**src/rtl/serial_adder.sv**
```systemverilog
// Bit-serial N-bit adder: one bit per cycle, LSB first.
// The result is published only when the whole word is complete.
module serial_adder #(
  parameter int N = 8
) (
  input  logic         clk,
  input  logic         reset,
  input  logic         start,
  input  logic [N-1:0] a,
  input  logic [N-1:0] b,
  input  logic         cin,
  output logic         ready,
  output logic         done,
  output logic [N-1:0] sum,
  output logic         cout
);

  localparam int KW = $clog2(N);

  typedef enum logic [1:0] {
    IDLE,
    ADD,
    DONE
  } state_t;

  state_t state, state_nx;

  logic [N-1:0]  sa, sb, r;
  logic          c;
  logic [KW-1:0] k;
  logic          s, cy, last;
  logic [N-1:0]  r_nx;

  assign s    = sa[0] ^ sb[0] ^ c;
  assign cy   = (sa[0] & sb[0]) | (c & (sa[0] ^ sb[0]));
  assign r_nx = {s, r[N-1:1]};
  assign last = (k == KW'(N - 1));

  assign ready = (state == IDLE);
  assign done  = (state == DONE);

  always_ff @(posedge clk) begin
    if (reset) state <= IDLE;
    else       state <= state_nx;
  end

  always_comb begin
    state_nx = state;
    unique case (state)
      IDLE:    if (start) state_nx = ADD;
      ADD:     if (last)  state_nx = DONE;
      DONE:    state_nx = IDLE;
      default: state_nx = IDLE;
    endcase
  end

  always_ff @(posedge clk) begin
    if (reset) begin
      sa   <= '0;
      sb   <= '0;
      r    <= '0;
      c    <= 1'b0;
      k    <= '0;
      sum  <= '0;
      cout <= 1'b0;
    end else begin
      unique case (state)
        IDLE: begin
          if (start) begin
            sa <= a;
            sb <= b;
            c  <= cin;
            r  <= '0;
            k  <= '0;
          end
        end
        ADD: begin
          r  <= r_nx;
          sa <= sa >> 1;
          sb <= sb >> 1;
          c  <= cy;
          k  <= k + 1'b1;
          // sum/cout only ever see the finished word
          if (last) begin
            sum  <= r_nx;
            cout <= cy;
          end
        end
        default: ;
      endcase
    end
  end

endmodule
```
**config.mk**
```make
export PLATFORM = asap7
export DESIGN_NAME = serial_adder
export DESIGN_NICKNAME = d
export VERILOG_FILES = /design/src/rtl/serial_adder.sv
export SDC_FILE = /design/constraint.sdc
export NUM_CORES = 1
export LEC_CHECK = 0
export ABC_AREA = 1
export BUFFER_PORTS_ARGS = -buffer_cell BUFx2_ASAP7_75t_R
export CAP_MARGIN = 20
export CORE_ASPECT_RATIO = 2
export CORE_MARGIN = 1.2
export CORE_UTILIZATION = 58
export CORNER = BC
export CTS_CLUSTER_DIAMETER = 20
export DETAILED_ROUTE_END_ITERATION = 16
export PLACE_DENSITY = 0.8
export SETUP_SLACK_MARGIN = 50.0
export SYNTH_ARGS = -nofsm -noshare
export SYNTH_HDL_FRONTEND = slang
export SYNTH_SLANG_ARGS = --single-unit
```
**constraint.sdc**
```tcl
# times in ps, capacitances in fF
create_clock -name clk -period 200 [get_ports clk]
set_clock_uncertainty 20 [all_clocks]
set_input_delay 0 -clock clk [delete_from_list [all_inputs] [get_ports clk]]
set_output_delay 0 -clock clk [all_outputs]
set_load 2 [all_outputs]
```
==> impl_metrics.py, run 1 <==
metrics = {
    "outcome": {
        "status": "complete, no violations",
    },
    "timing": {
        "rsz0062_at_grt": "true",
        "setup_tns_ps": 0,
        "setup_viol": 0,
        "post-route-min-period_ps": 178,
        "fmax_mhz": 5630,
        "hold_viol": 0,
        "slew_headroom": 0.702,
        "period_share": 0.889,
        "worstMarginPinSlew_ps": 95.4,
        "final.setup.worst_slack_ps": 22.3,
        "drv_slew": 0,
    },
    "critical_path": {
        "crit_slowest_cell": "DFFHQNx2",
        "reg2reg_slack_ps": 22,
        "path_class": "reg -> reg",
        "crit_end": "r[2]",
        "required_ps": 217,
        "critPathMostFrequentCell": "BUFx6f",
        "cp-end-kind": "register",
        "arrival_ps": 195,
        "critPathMaxStageDelay_ps": 53,
        "regToRegEndpoint": "r[2]",
        "worstSetupStartpoint": "state[1]",
        "worstPathMaxFanout": 8,
        "r2r_cells": 6,
        "start_kind": "register",
        "path_cells": "BUFx6f > NAND2x2 > INVx5 > BUFx6f > AOI22x1 > NOR2x1",
        "r2r-start": "state[1]",
    },
    "synth": {
        "ys.warnings.count": 1,
        "postSynthCellCount": 244,
        "syn_area_um2": 31.0,
        "ys_ff_latch": 38,
        "synth_area_leader_cell": "DFFHQNx1",
        "yosys-top-cells-area": "DFFHQNx1, NOR2x1, AOI21x1",
        "synth_area_per_cell_um2": 0.127,
        "synth_top_cell_area_share": 0.357,
        "ys_types": 21,
        "synth.net_count": 265,
        "seq_area_frac_synth": 0.357,
    },
    "layout": {
        "syn_to_final_growth_pct": 46.1,
        "fin_nets": 387,
        "n_fill_cell": 159,
        "drive_gt1_frac": 0.469,
        "mostFrequentLayoutCells": "BUFx2, INVx1, DFFHQNx1",
        "final_common_cell": "BUFx2",
        "n_antenna_cell": 0,
    },
    "cts": {
        "cts_buffers": 5,
        "cts_tree": "built",
        "cts_htree_levels": 2,
        "clockBufferDepth": 2,
        "cts.sinks": 38,
        "root_buffer": "BUFx2",
        "clock_latency_ps": 41,
        "path_clk_slew_ps": 29,
    },
    "floorplan": {
        "rows": 37,
        "core_um2": 50.7,
        "ios": 31,
        "start_util": 0.612,
        "die_area_um2": 96.4,
        "die_width_um": 7.57,
        "chipHeight_um": 12.7,
    },
    "route": {
        "firstDrtPassIters": 2,
        "drtIter0Drc": 36,
        "vias": 2640,
        "wl_m4_um": 62,
        "wl_m2_um": 260,
        "ant_nets": 0,
        "routed-wl-m3_um": 504,
        "avgViaCountPerCell": 5.99,
        "wire_per_inst_um": 1.94,
        "routed_wirelength_um": 856,
        "drc_errors": 0,
    },
    "power": {
        "p_leak_nw": 27.1,
        "p_per_area_mw_per_mm2": 15000,
        "ir_drop_uv": 7280,
        "totalPowerFinal_mw": 0.679,
    },
    "placement": {
        "dpl.hpwl_um": 361,
        "portBuffers": 30,
        "dpl_worst_slack_ps": 21.7,
        "gp_congestion": 0.473,
    },
    "global_route": {
        "grt_overflow": 0,
        "grt_pass1_wl_mm": 1.28,
        "grt_max_degree": 28,
        "grt.total_usage": 0.104,
        "grt_pass1_vias": 2588,
    },
    "min_path": {
        "min_path_cells": 8,
        "hold_path.class": "in -> reg",
    },
    "flow_run": {
        "cap_violations": 0,
    },
}
kinds of logic (layout without fill, tap and decap cells):
kind of cell | count (synthesis) | count (layout) | synth area share
flip-flops | 38 | 38 | 0.357
adder cells (fa/ha/maj) | 1 | 1 | 0.00658
AO/OA/AOI/OAI | 65 | 65 | 0.236
AND/OR/NAND/NOR | 79 | 79 | 0.283
buffers and inverters | 61 | 184 | 0.117
power by group:
part / leakage (nW) / switching (mW) / internal, mW / total, mW
combinational: 20.5 / 0.107 / 0.0978 / 0.205
sequential: 6.27 / 0.0154 / 0.303 / 0.318
clock: 0.402 / 0.105 / 0.0516 / 0.157
total: 27.1 / 0.227 / 0.452 / 0.679
Yosys cell counts:
library cell and count:
INVx1 43, NOR2x1 42, DFFHQNx1 38, AOI21x1 30, NOR3x1 16, AO21x1 15
OAI21x1 10, BUFx2 9, NAND2x1 9, NAND3x1 9, AOI22x1 7, BUFx3 4
OA21x2 3, BUFx6f 2, AND2x2 1, AND3x1 1, BUFx12f 1, FAx1 1
INVx4 1, INVx5 1, NAND2x2 1
repair_timing:
item,CTS,global route
cloned,2,1
hold buffers,70,0
endpoints found under the hold margin,35,0
pin swaps,4,9
endpoints found under the setup margin,40,40
setup buffers,15,5
gates resized for setup,28,18
through the flow:
step	hold slack, ps	cell area, um^2	instances	utilization
global placement	-2.14	35.1	340	0.693
finish	3.29	45.3	441	0.893
CTS	0.0850	43.7	435	0.861
global route	3.42	45.3	441	0.893
floorplan	-15.3	31.7	244	-
detailed placement	-1.68	35.1	340	0.693
worst min path at each step:
stage	from	endpoint	slack, ps
2_1_floorplan	a[7]	sa[7]	-15
3_3_place_gp	b[7]	sb[7]	-2
3_5_place_dp	b[7]	sb[7]	-2
4_1_cts	b[0]	sb[0]	0.08
5_1_grt	a[7]	sa[7]	3
6_report	b[0]	sb[0]	3
layout make-up:
class,instances,area (um^2),share of cell area
Tap cell,74,2.16,0.0476
Inverter,45,2.10,0.0463
Multi-Input combinational cell,145,18.0,0.397
Clock inverter,2,0.146,0.00322
Clock buffer,6,0.481,0.0106
Sequential cell,38,11.1,0.245
Timing Repair Buffer,131,11.3,0.250
sequential cells by signal (all words and copies together), names as in the netlist:
| signal | flops |
|---|---|
| sa | 8 |
| sb | 8 |
| sum | 8 |
| r | 7 |
| k | 3 |
| state | 2 |
| c | 1 |
| cout | 1 |
per-layer routing:
metal  share of wire  up-vias  global-route usage
M5             0.033        0              0.0335
M2              0.30     1443               0.194
M1                 -     1005                   -
M6                 0        0                   0
M3              0.59      160               0.247
M7                 0        -                   0
M4             0.072       32              0.0212
critical path: cells and delay by family (launching register included):
family / cells / cell delay, ps
and+or+nand+nor: 2 / 29
DFF: 1 / 53
buffers and inverters: 3 / 53
AOI/OAI and AO/OA: 1 / 13
(Power assumes the default switching activity.)
==> run 2: changes to the inputs <==
BUFFER_PORTS_ARGS = -buffer_cell BUFx4_ASAP7_75t_R   (was -buffer_cell BUFx2_ASAP7_75t_R)
REMOVE_ABC_BUFFERS = 1   (was unset)
==> run 2 against run 1 <==
Against the previous run:
- combinational power fell by 11%
- sequential power fell by 1%
- largest power group unchanged
- critical path depth did not move
- global-route usage fell by 2.1 points
- final area fell by 2.8%
- flip-flop and latch count did not move
- register-to-register slack improved by 8 ps
- total power rose by 3.3%
- clock power rose by 31%
- die area did not move
- highest routed layer unchanged
- worst hold slack improved by 0.14 ps
- sequential share of layout area rose by 0.70 points
==> impl_metrics.py, run 2 (synthesis results as in run 1) <==
metrics = {
    "floorplan": {
        "rows": 37,
        "ios": 31,
        "die_width_um": 7.57,
        "core_um2": 50.7,
        "chipHeight_um": 12.7,
        "start_util": 0.612,
        "die_area_um2": 96.4,
    },
    "critical_path": {
        "reg2reg_slack_ps": 31,
        "r2r-start": "state[1]",
        "critPathMostFrequentCell": "NOR2x1",
        "regToRegEndpoint": "sb[1]",
        "required_ps": 212,
        "cp-end-kind": "register",
        "path_cells": "BUFx3 > NAND2x2 > BUFx4f > NOR2x1 > NOR3x1 > NOR2x1",
        "arrival_ps": 182,
        "crit_slowest_cell": "DFFHQNx2",
        "worstPathMaxFanout": 6,
        "r2r_cells": 6,
        "start_kind": "register",
        "path_class": "reg -> reg",
        "critPathMaxStageDelay_ps": 53,
    },
    "layout": {
        "fin_nets": 370,
        "final_common_cell": "BUFx2",
        "n_antenna_cell": 0,
        "final_area_um2": 44.0,
        "syn_to_final_growth_pct": 42.0,
        "n_fill_cell": 172,
        "drive_gt1_frac": 0.394,
        "largest_registers": "sa: 8 flops, sb: 8 flops, sum: 8 flops",
        "mostFrequentLayoutCells": "BUFx2, INVx1, NOR2x1",
    },
    "timing": {
        "drv_slew": 0,
        "fmax_mhz": 5910,
        "hold_viol": 0,
        "slew_headroom": 0.707,
        "worstMarginPinSlew_ps": 93.8,
        "whs_ps": 3.43,
        "post-route-min-period_ps": 169,
        "period_share": 0.847,
        "setup_tns_ps": 0,
        "setup_viol": 0,
        "rsz0062_at_grt": "true",
    },
    "cts": {
        "cts_htree_levels": 2,
        "cts.sinks": 38,
        "root_buffer": "BUFx2",
        "path_clk_slew_ps": 28,
        "clockBufferDepth": 2,
        "clock_latency_ps": 40,
        "cts_buffers": 5,
        "cts_tree": "built",
    },
    "global_route": {
        "grt_overflow": 0,
        "grt_max_degree": 39,
        "grt.total_usage": 0.0829,
        "grt_pass1_wl_mm": 1.04,
        "grt_pass1_vias": 2413,
    },
    "route": {
        "drtIter0Drc": 35,
        "wl_m4_um": 38,
        "routed_wirelength_um": 634,
        "routed-wl-m3_um": 370,
        "avgViaCountPerCell": 5.55,
        "ant_nets": 0,
        "firstDrtPassIters": 2,
        "wire_per_inst_um": 1.50,
        "vias": 2353,
        "drc_errors": 0,
        "wl_m2_um": 202,
    },
    "min_path": {
        "hold_path.class": "in -> reg",
        "min_to": "k[2]",
        "min_path_cells": 7,
        "min_from": "start",
    },
    "placement": {
        "dpl_cell_area_um2": 35.5,
        "portBuffers": 30,
        "dpl.hpwl_um": 333,
        "gp_congestion": 0.468,
    },
    "outcome": {
        "status": "complete, no violations",
    },
    "power": {
        "ir_drop_uv": 9950,
        "p_per_area_mw_per_mm2": 15900,
        "p_leak_nw": 27.5,
    },
    "flow_run": {
        "cap_violations": 0,
    },
}
[run 2: worst max-delay path, delay by kind of cell (launching register included)]
kind / cells / cell delay (ps)
buffers and inverters: 2 / 40
flip-flops: 1 / 53
AND/OR/NAND/NOR: 4 / 46
[run 2: final cells by class]
class | count | area (um^2) | share of cell area
flip-flops and latches | 38 | 11.1 | 0.252
inverters | 45 | 2.08 | 0.0473
clock buffers | 7 | 0.831 | 0.0189
well taps | 74 | 2.16 | 0.0490
clock inverters | 1 | 0.0729 | 0.00166
repair buffers | 114 | 10.9 | 0.247
multi-input cells | 145 | 16.9 | 0.384
[run 2: metal layers]
layer	up-vias	share of wire	GRT usage
M1	975	-	-
M2	1262	0.32	0.147
M3	97	0.58	0.196
M4	19	0.060	0.0221
M5	0	0.036	0.0318
M6	0	0	0
M7	-	0	0
[run 2: what timing repair did]
item	CTS	global route
cloned	1	0
endpoints found under the setup margin	40	40
pin swaps	1	4
endpoints found under the hold margin	38	0
resized for setup	35	7
setup buffers	10	5
hold buffers	59	0
[run 2: power breakdown]
group,internal (mW),switching [mW]
sequential,0.302,0.0118
clock,0.104,0.101
combinational,0.0897,0.0923
total,0.496,0.205
[run 2: worst max path at each step]
stage          startpoint      to  slack, ps  depth (start not counted)
4_1_cts          state[1]  sum[5]         34                          5
2_1_floorplan    state[1]       c       -119                          3
5_1_grt          state[1]   sb[1]         25                          6
6_report         state[1]   sb[1]         31                          6
3_5_place_dp     state[0]   sa[1]         28                          5
3_3_place_gp     state[0]   sa[0]         30                          5
[run 2: stage by stage]
| stage | cells | util | setup WS, ps | power, mW |
|---|---|---|---|---|
| 6_report | 424 | 0.869 | 30.7 | 0.702 |
| 5_1_grt | 424 | 0.869 | 25.1 | 0.718 |
| 4_1_cts | 419 | 0.855 | 34.2 | 0.695 |
| 3_5_place_dp | 341 | 0.699 | 28.4 | 0.453 |
| 3_3_place_gp | 341 | 0.699 | 30.1 | 0.452 |
| 2_1_floorplan | 228 | - | -119 | 0.422 |
==> run 3: changes to the inputs <==
CORE_UTILIZATION = 52   (was 58)
PLACE_DENSITY = 0.76   (was 0.8)
clock period = 140 ps   (was 200 ps; I/O delays follow)
==> run 3 against run 2 <==
Against the previous run:
- maximum frequency shrank 4.5%
- largest cell class unchanged
- sequential share of layout area down 2.4 points
- flip-flop and latch count did not move
- the flow now finishes with violations (negative hold slack, negative setup slack)
- largest power group unchanged
==> impl_metrics.py, run 3 (synthesis results as in run 1) <==
metrics = {
    "cts": {
        "cts.sinks": 38,
        "cts_tree": "built",
        "root_buffer": "BUFx2",
        "hold_buffers": 53,
        "cts_htree_levels": 2,
        "clock_latency_ps": 41,
        "path_clk_slew_ps": 28,
        "cts_buffers": 5,
        "clockBufferDepth": 2,
    },
    "route": {
        "routed_wirelength_um": 726,
        "drtIter0Drc": 20,
        "drc_errors": 0,
        "avgViaCountPerCell": 5.52,
        "firstDrtPassIters": 2,
        "wire_per_inst_um": 1.64,
        "vias": 2444,
        "ant_nets": 0,
    },
    "placement": {
        "dpl.hpwl_um": 383,
        "dpl_worst_slack_ps": -21.8,
        "dp.cells": 361,
        "dpl_cell_area_um2": 37.6,
        "gp_congestion": 0.454,
        "portBuffers": 30,
    },
    "power": {
        "switchingPower_mw": 0.327,
        "p_leak_nw": 31.2,
        "p_int_mw": 0.737,
        "power_frac_seq": 0.425,
        "p_sw_frac": 0.307,
        "pwr-share-comb": 0.295,
        "ir_drop_uv": 13800,
        "p_per_area_mw_per_mm2": 21900,
        "totalPowerFinal_mw": 1.06,
        "p_clk_frac": 0.280,
    },
    "global_route": {
        "grt_max_degree": 32,
        "gr-usage-m4": 0.0264,
        "use_m3": 0.198,
        "grt_pass1_wl_mm": 1.11,
        "top_usage_layer": "M3",
        "grt_overflow": 0,
        "grt.total_usage": 0.0828,
        "grtUsagem2": 0.140,
        "grt_pass1_vias": 2478,
    },
    "floorplan": {
        "die_area_um2": 105,
        "die_width_um": 7.86,
        "core_um2": 56.9,
        "ios": 31,
        "start_util": 0.545,
        "chipHeight_um": 13.3,
        "rows": 39,
    },
    "layout": {
        "n_antenna_cell": 0,
        "fin_cells": 443,
        "final_common_cell": "BUFx2",
        "largest_registers": "sa: 8 flops, sb: 8 flops, sum: 8 flops",
        "final_util": 0.853,
        "drive_gt1_frac": 0.482,
        "fin_nets": 385,
        "syn_to_final_growth_pct": 56.3,
        "n_fill_cell": 220,
        "final_area_um2": 48.5,
        "mostFrequentLayoutCells": "BUFx2, INVx1, DFFHQNx1",
    },
    "outcome": {
        "status": "finished, violations left",
        "violations": "negative hold slack, negative setup slack",
    },
    "timing": {
        "setup_viol": 40,
        "slew_headroom": 0.762,
        "drv_slew": 0,
        "final.setup.worst_slack_ps": -37.3,
        "hold_viol": 33,
        "post-route-min-period_ps": 177,
        "rsz0062_at_grt": "true",
        "fmax_mhz": 5640,
        "whs_ps": -33.2,
        "worstMarginPinSlew_ps": 76.0,
        "period_share": 1.27,
        "setup_tns_ps": -1201,
    },
    "critical_path": {
        "arrival_ps": 190,
        "path_class": "reg -> reg",
        "worstPathMaxFanout": 7,
        "required_ps": 152,
        "start_kind": "register",
        "cp-end-kind": "register",
    },
    "flow_run": {
        "cap_violations": 0,
    },
    "min_path": {
        "hold_path.class": "in -> reg",
    },
}
run 3: layout make-up:
type / count / area [um^2] / area share
clock buffers: 7 / 0.831 / 0.0171
clock inverters: 1 / 0.0729 / 0.00150
inverters: 45 / 2.10 / 0.0433
multi-input cells: 145 / 19.1 / 0.393
flip-flops and latches: 38 / 11.1 / 0.229
well taps: 78 / 2.27 / 0.0469
repair buffers: 129 / 13.1 / 0.269
run 3: per-layer routing:
| layer | vias to the layer above | wire, um |
|---|---|---|
| M7 | - | 0 |
| M6 | 0 | 0 |
| M5 | 0 | 21 |
| M4 | 18 | 41 |
| M3 | 79 | 446 |
| M2 | 1351 | 216 |
| M1 | 996 | - |
run 3: power by group through the flow:
stage / clock (mW) / sequential (mW) / combinational, mW
after global placement: 0 / 0.462 / 0.208
after floorplan: 0 / 0.462 / 0.141
final: 0.298 / 0.452 / 0.314
after CTS: 0.297 / 0.450 / 0.295
after detailed placement: 0 / 0.462 / 0.209
after global routing: 0.309 / 0.453 / 0.325
run 3: repair_timing:
item                                    in CTS  in global routing
setup buffers                               13                  4
endpoints found under the hold margin       38                 36
resized for setup                           61                 11
cloned                                       4                  0
pin swaps                                   26                 10
endpoints found under the setup margin      49                 49
run 3: final timing paths:
check | from | to | slack, ps | cells after the start
hold reg to reg | r[5] | r[4] | 30 | 3
setup reg to reg | state[0] | sa[3] | -37 | 7
setup / recovery | state[0] | sa[3] | -37 | 7
hold / removal | reset | cout | -33 | 2
run 3: worst max-delay path, cell delays in order, from the launching register on:
cell and delay [ps]:
DFFHQNx1 51, INVx4 14, NAND2x2 16, BUFx6f 19, BUFx12f 15, NOR2x2 8
NOR3x1 10, NOR2x1 10
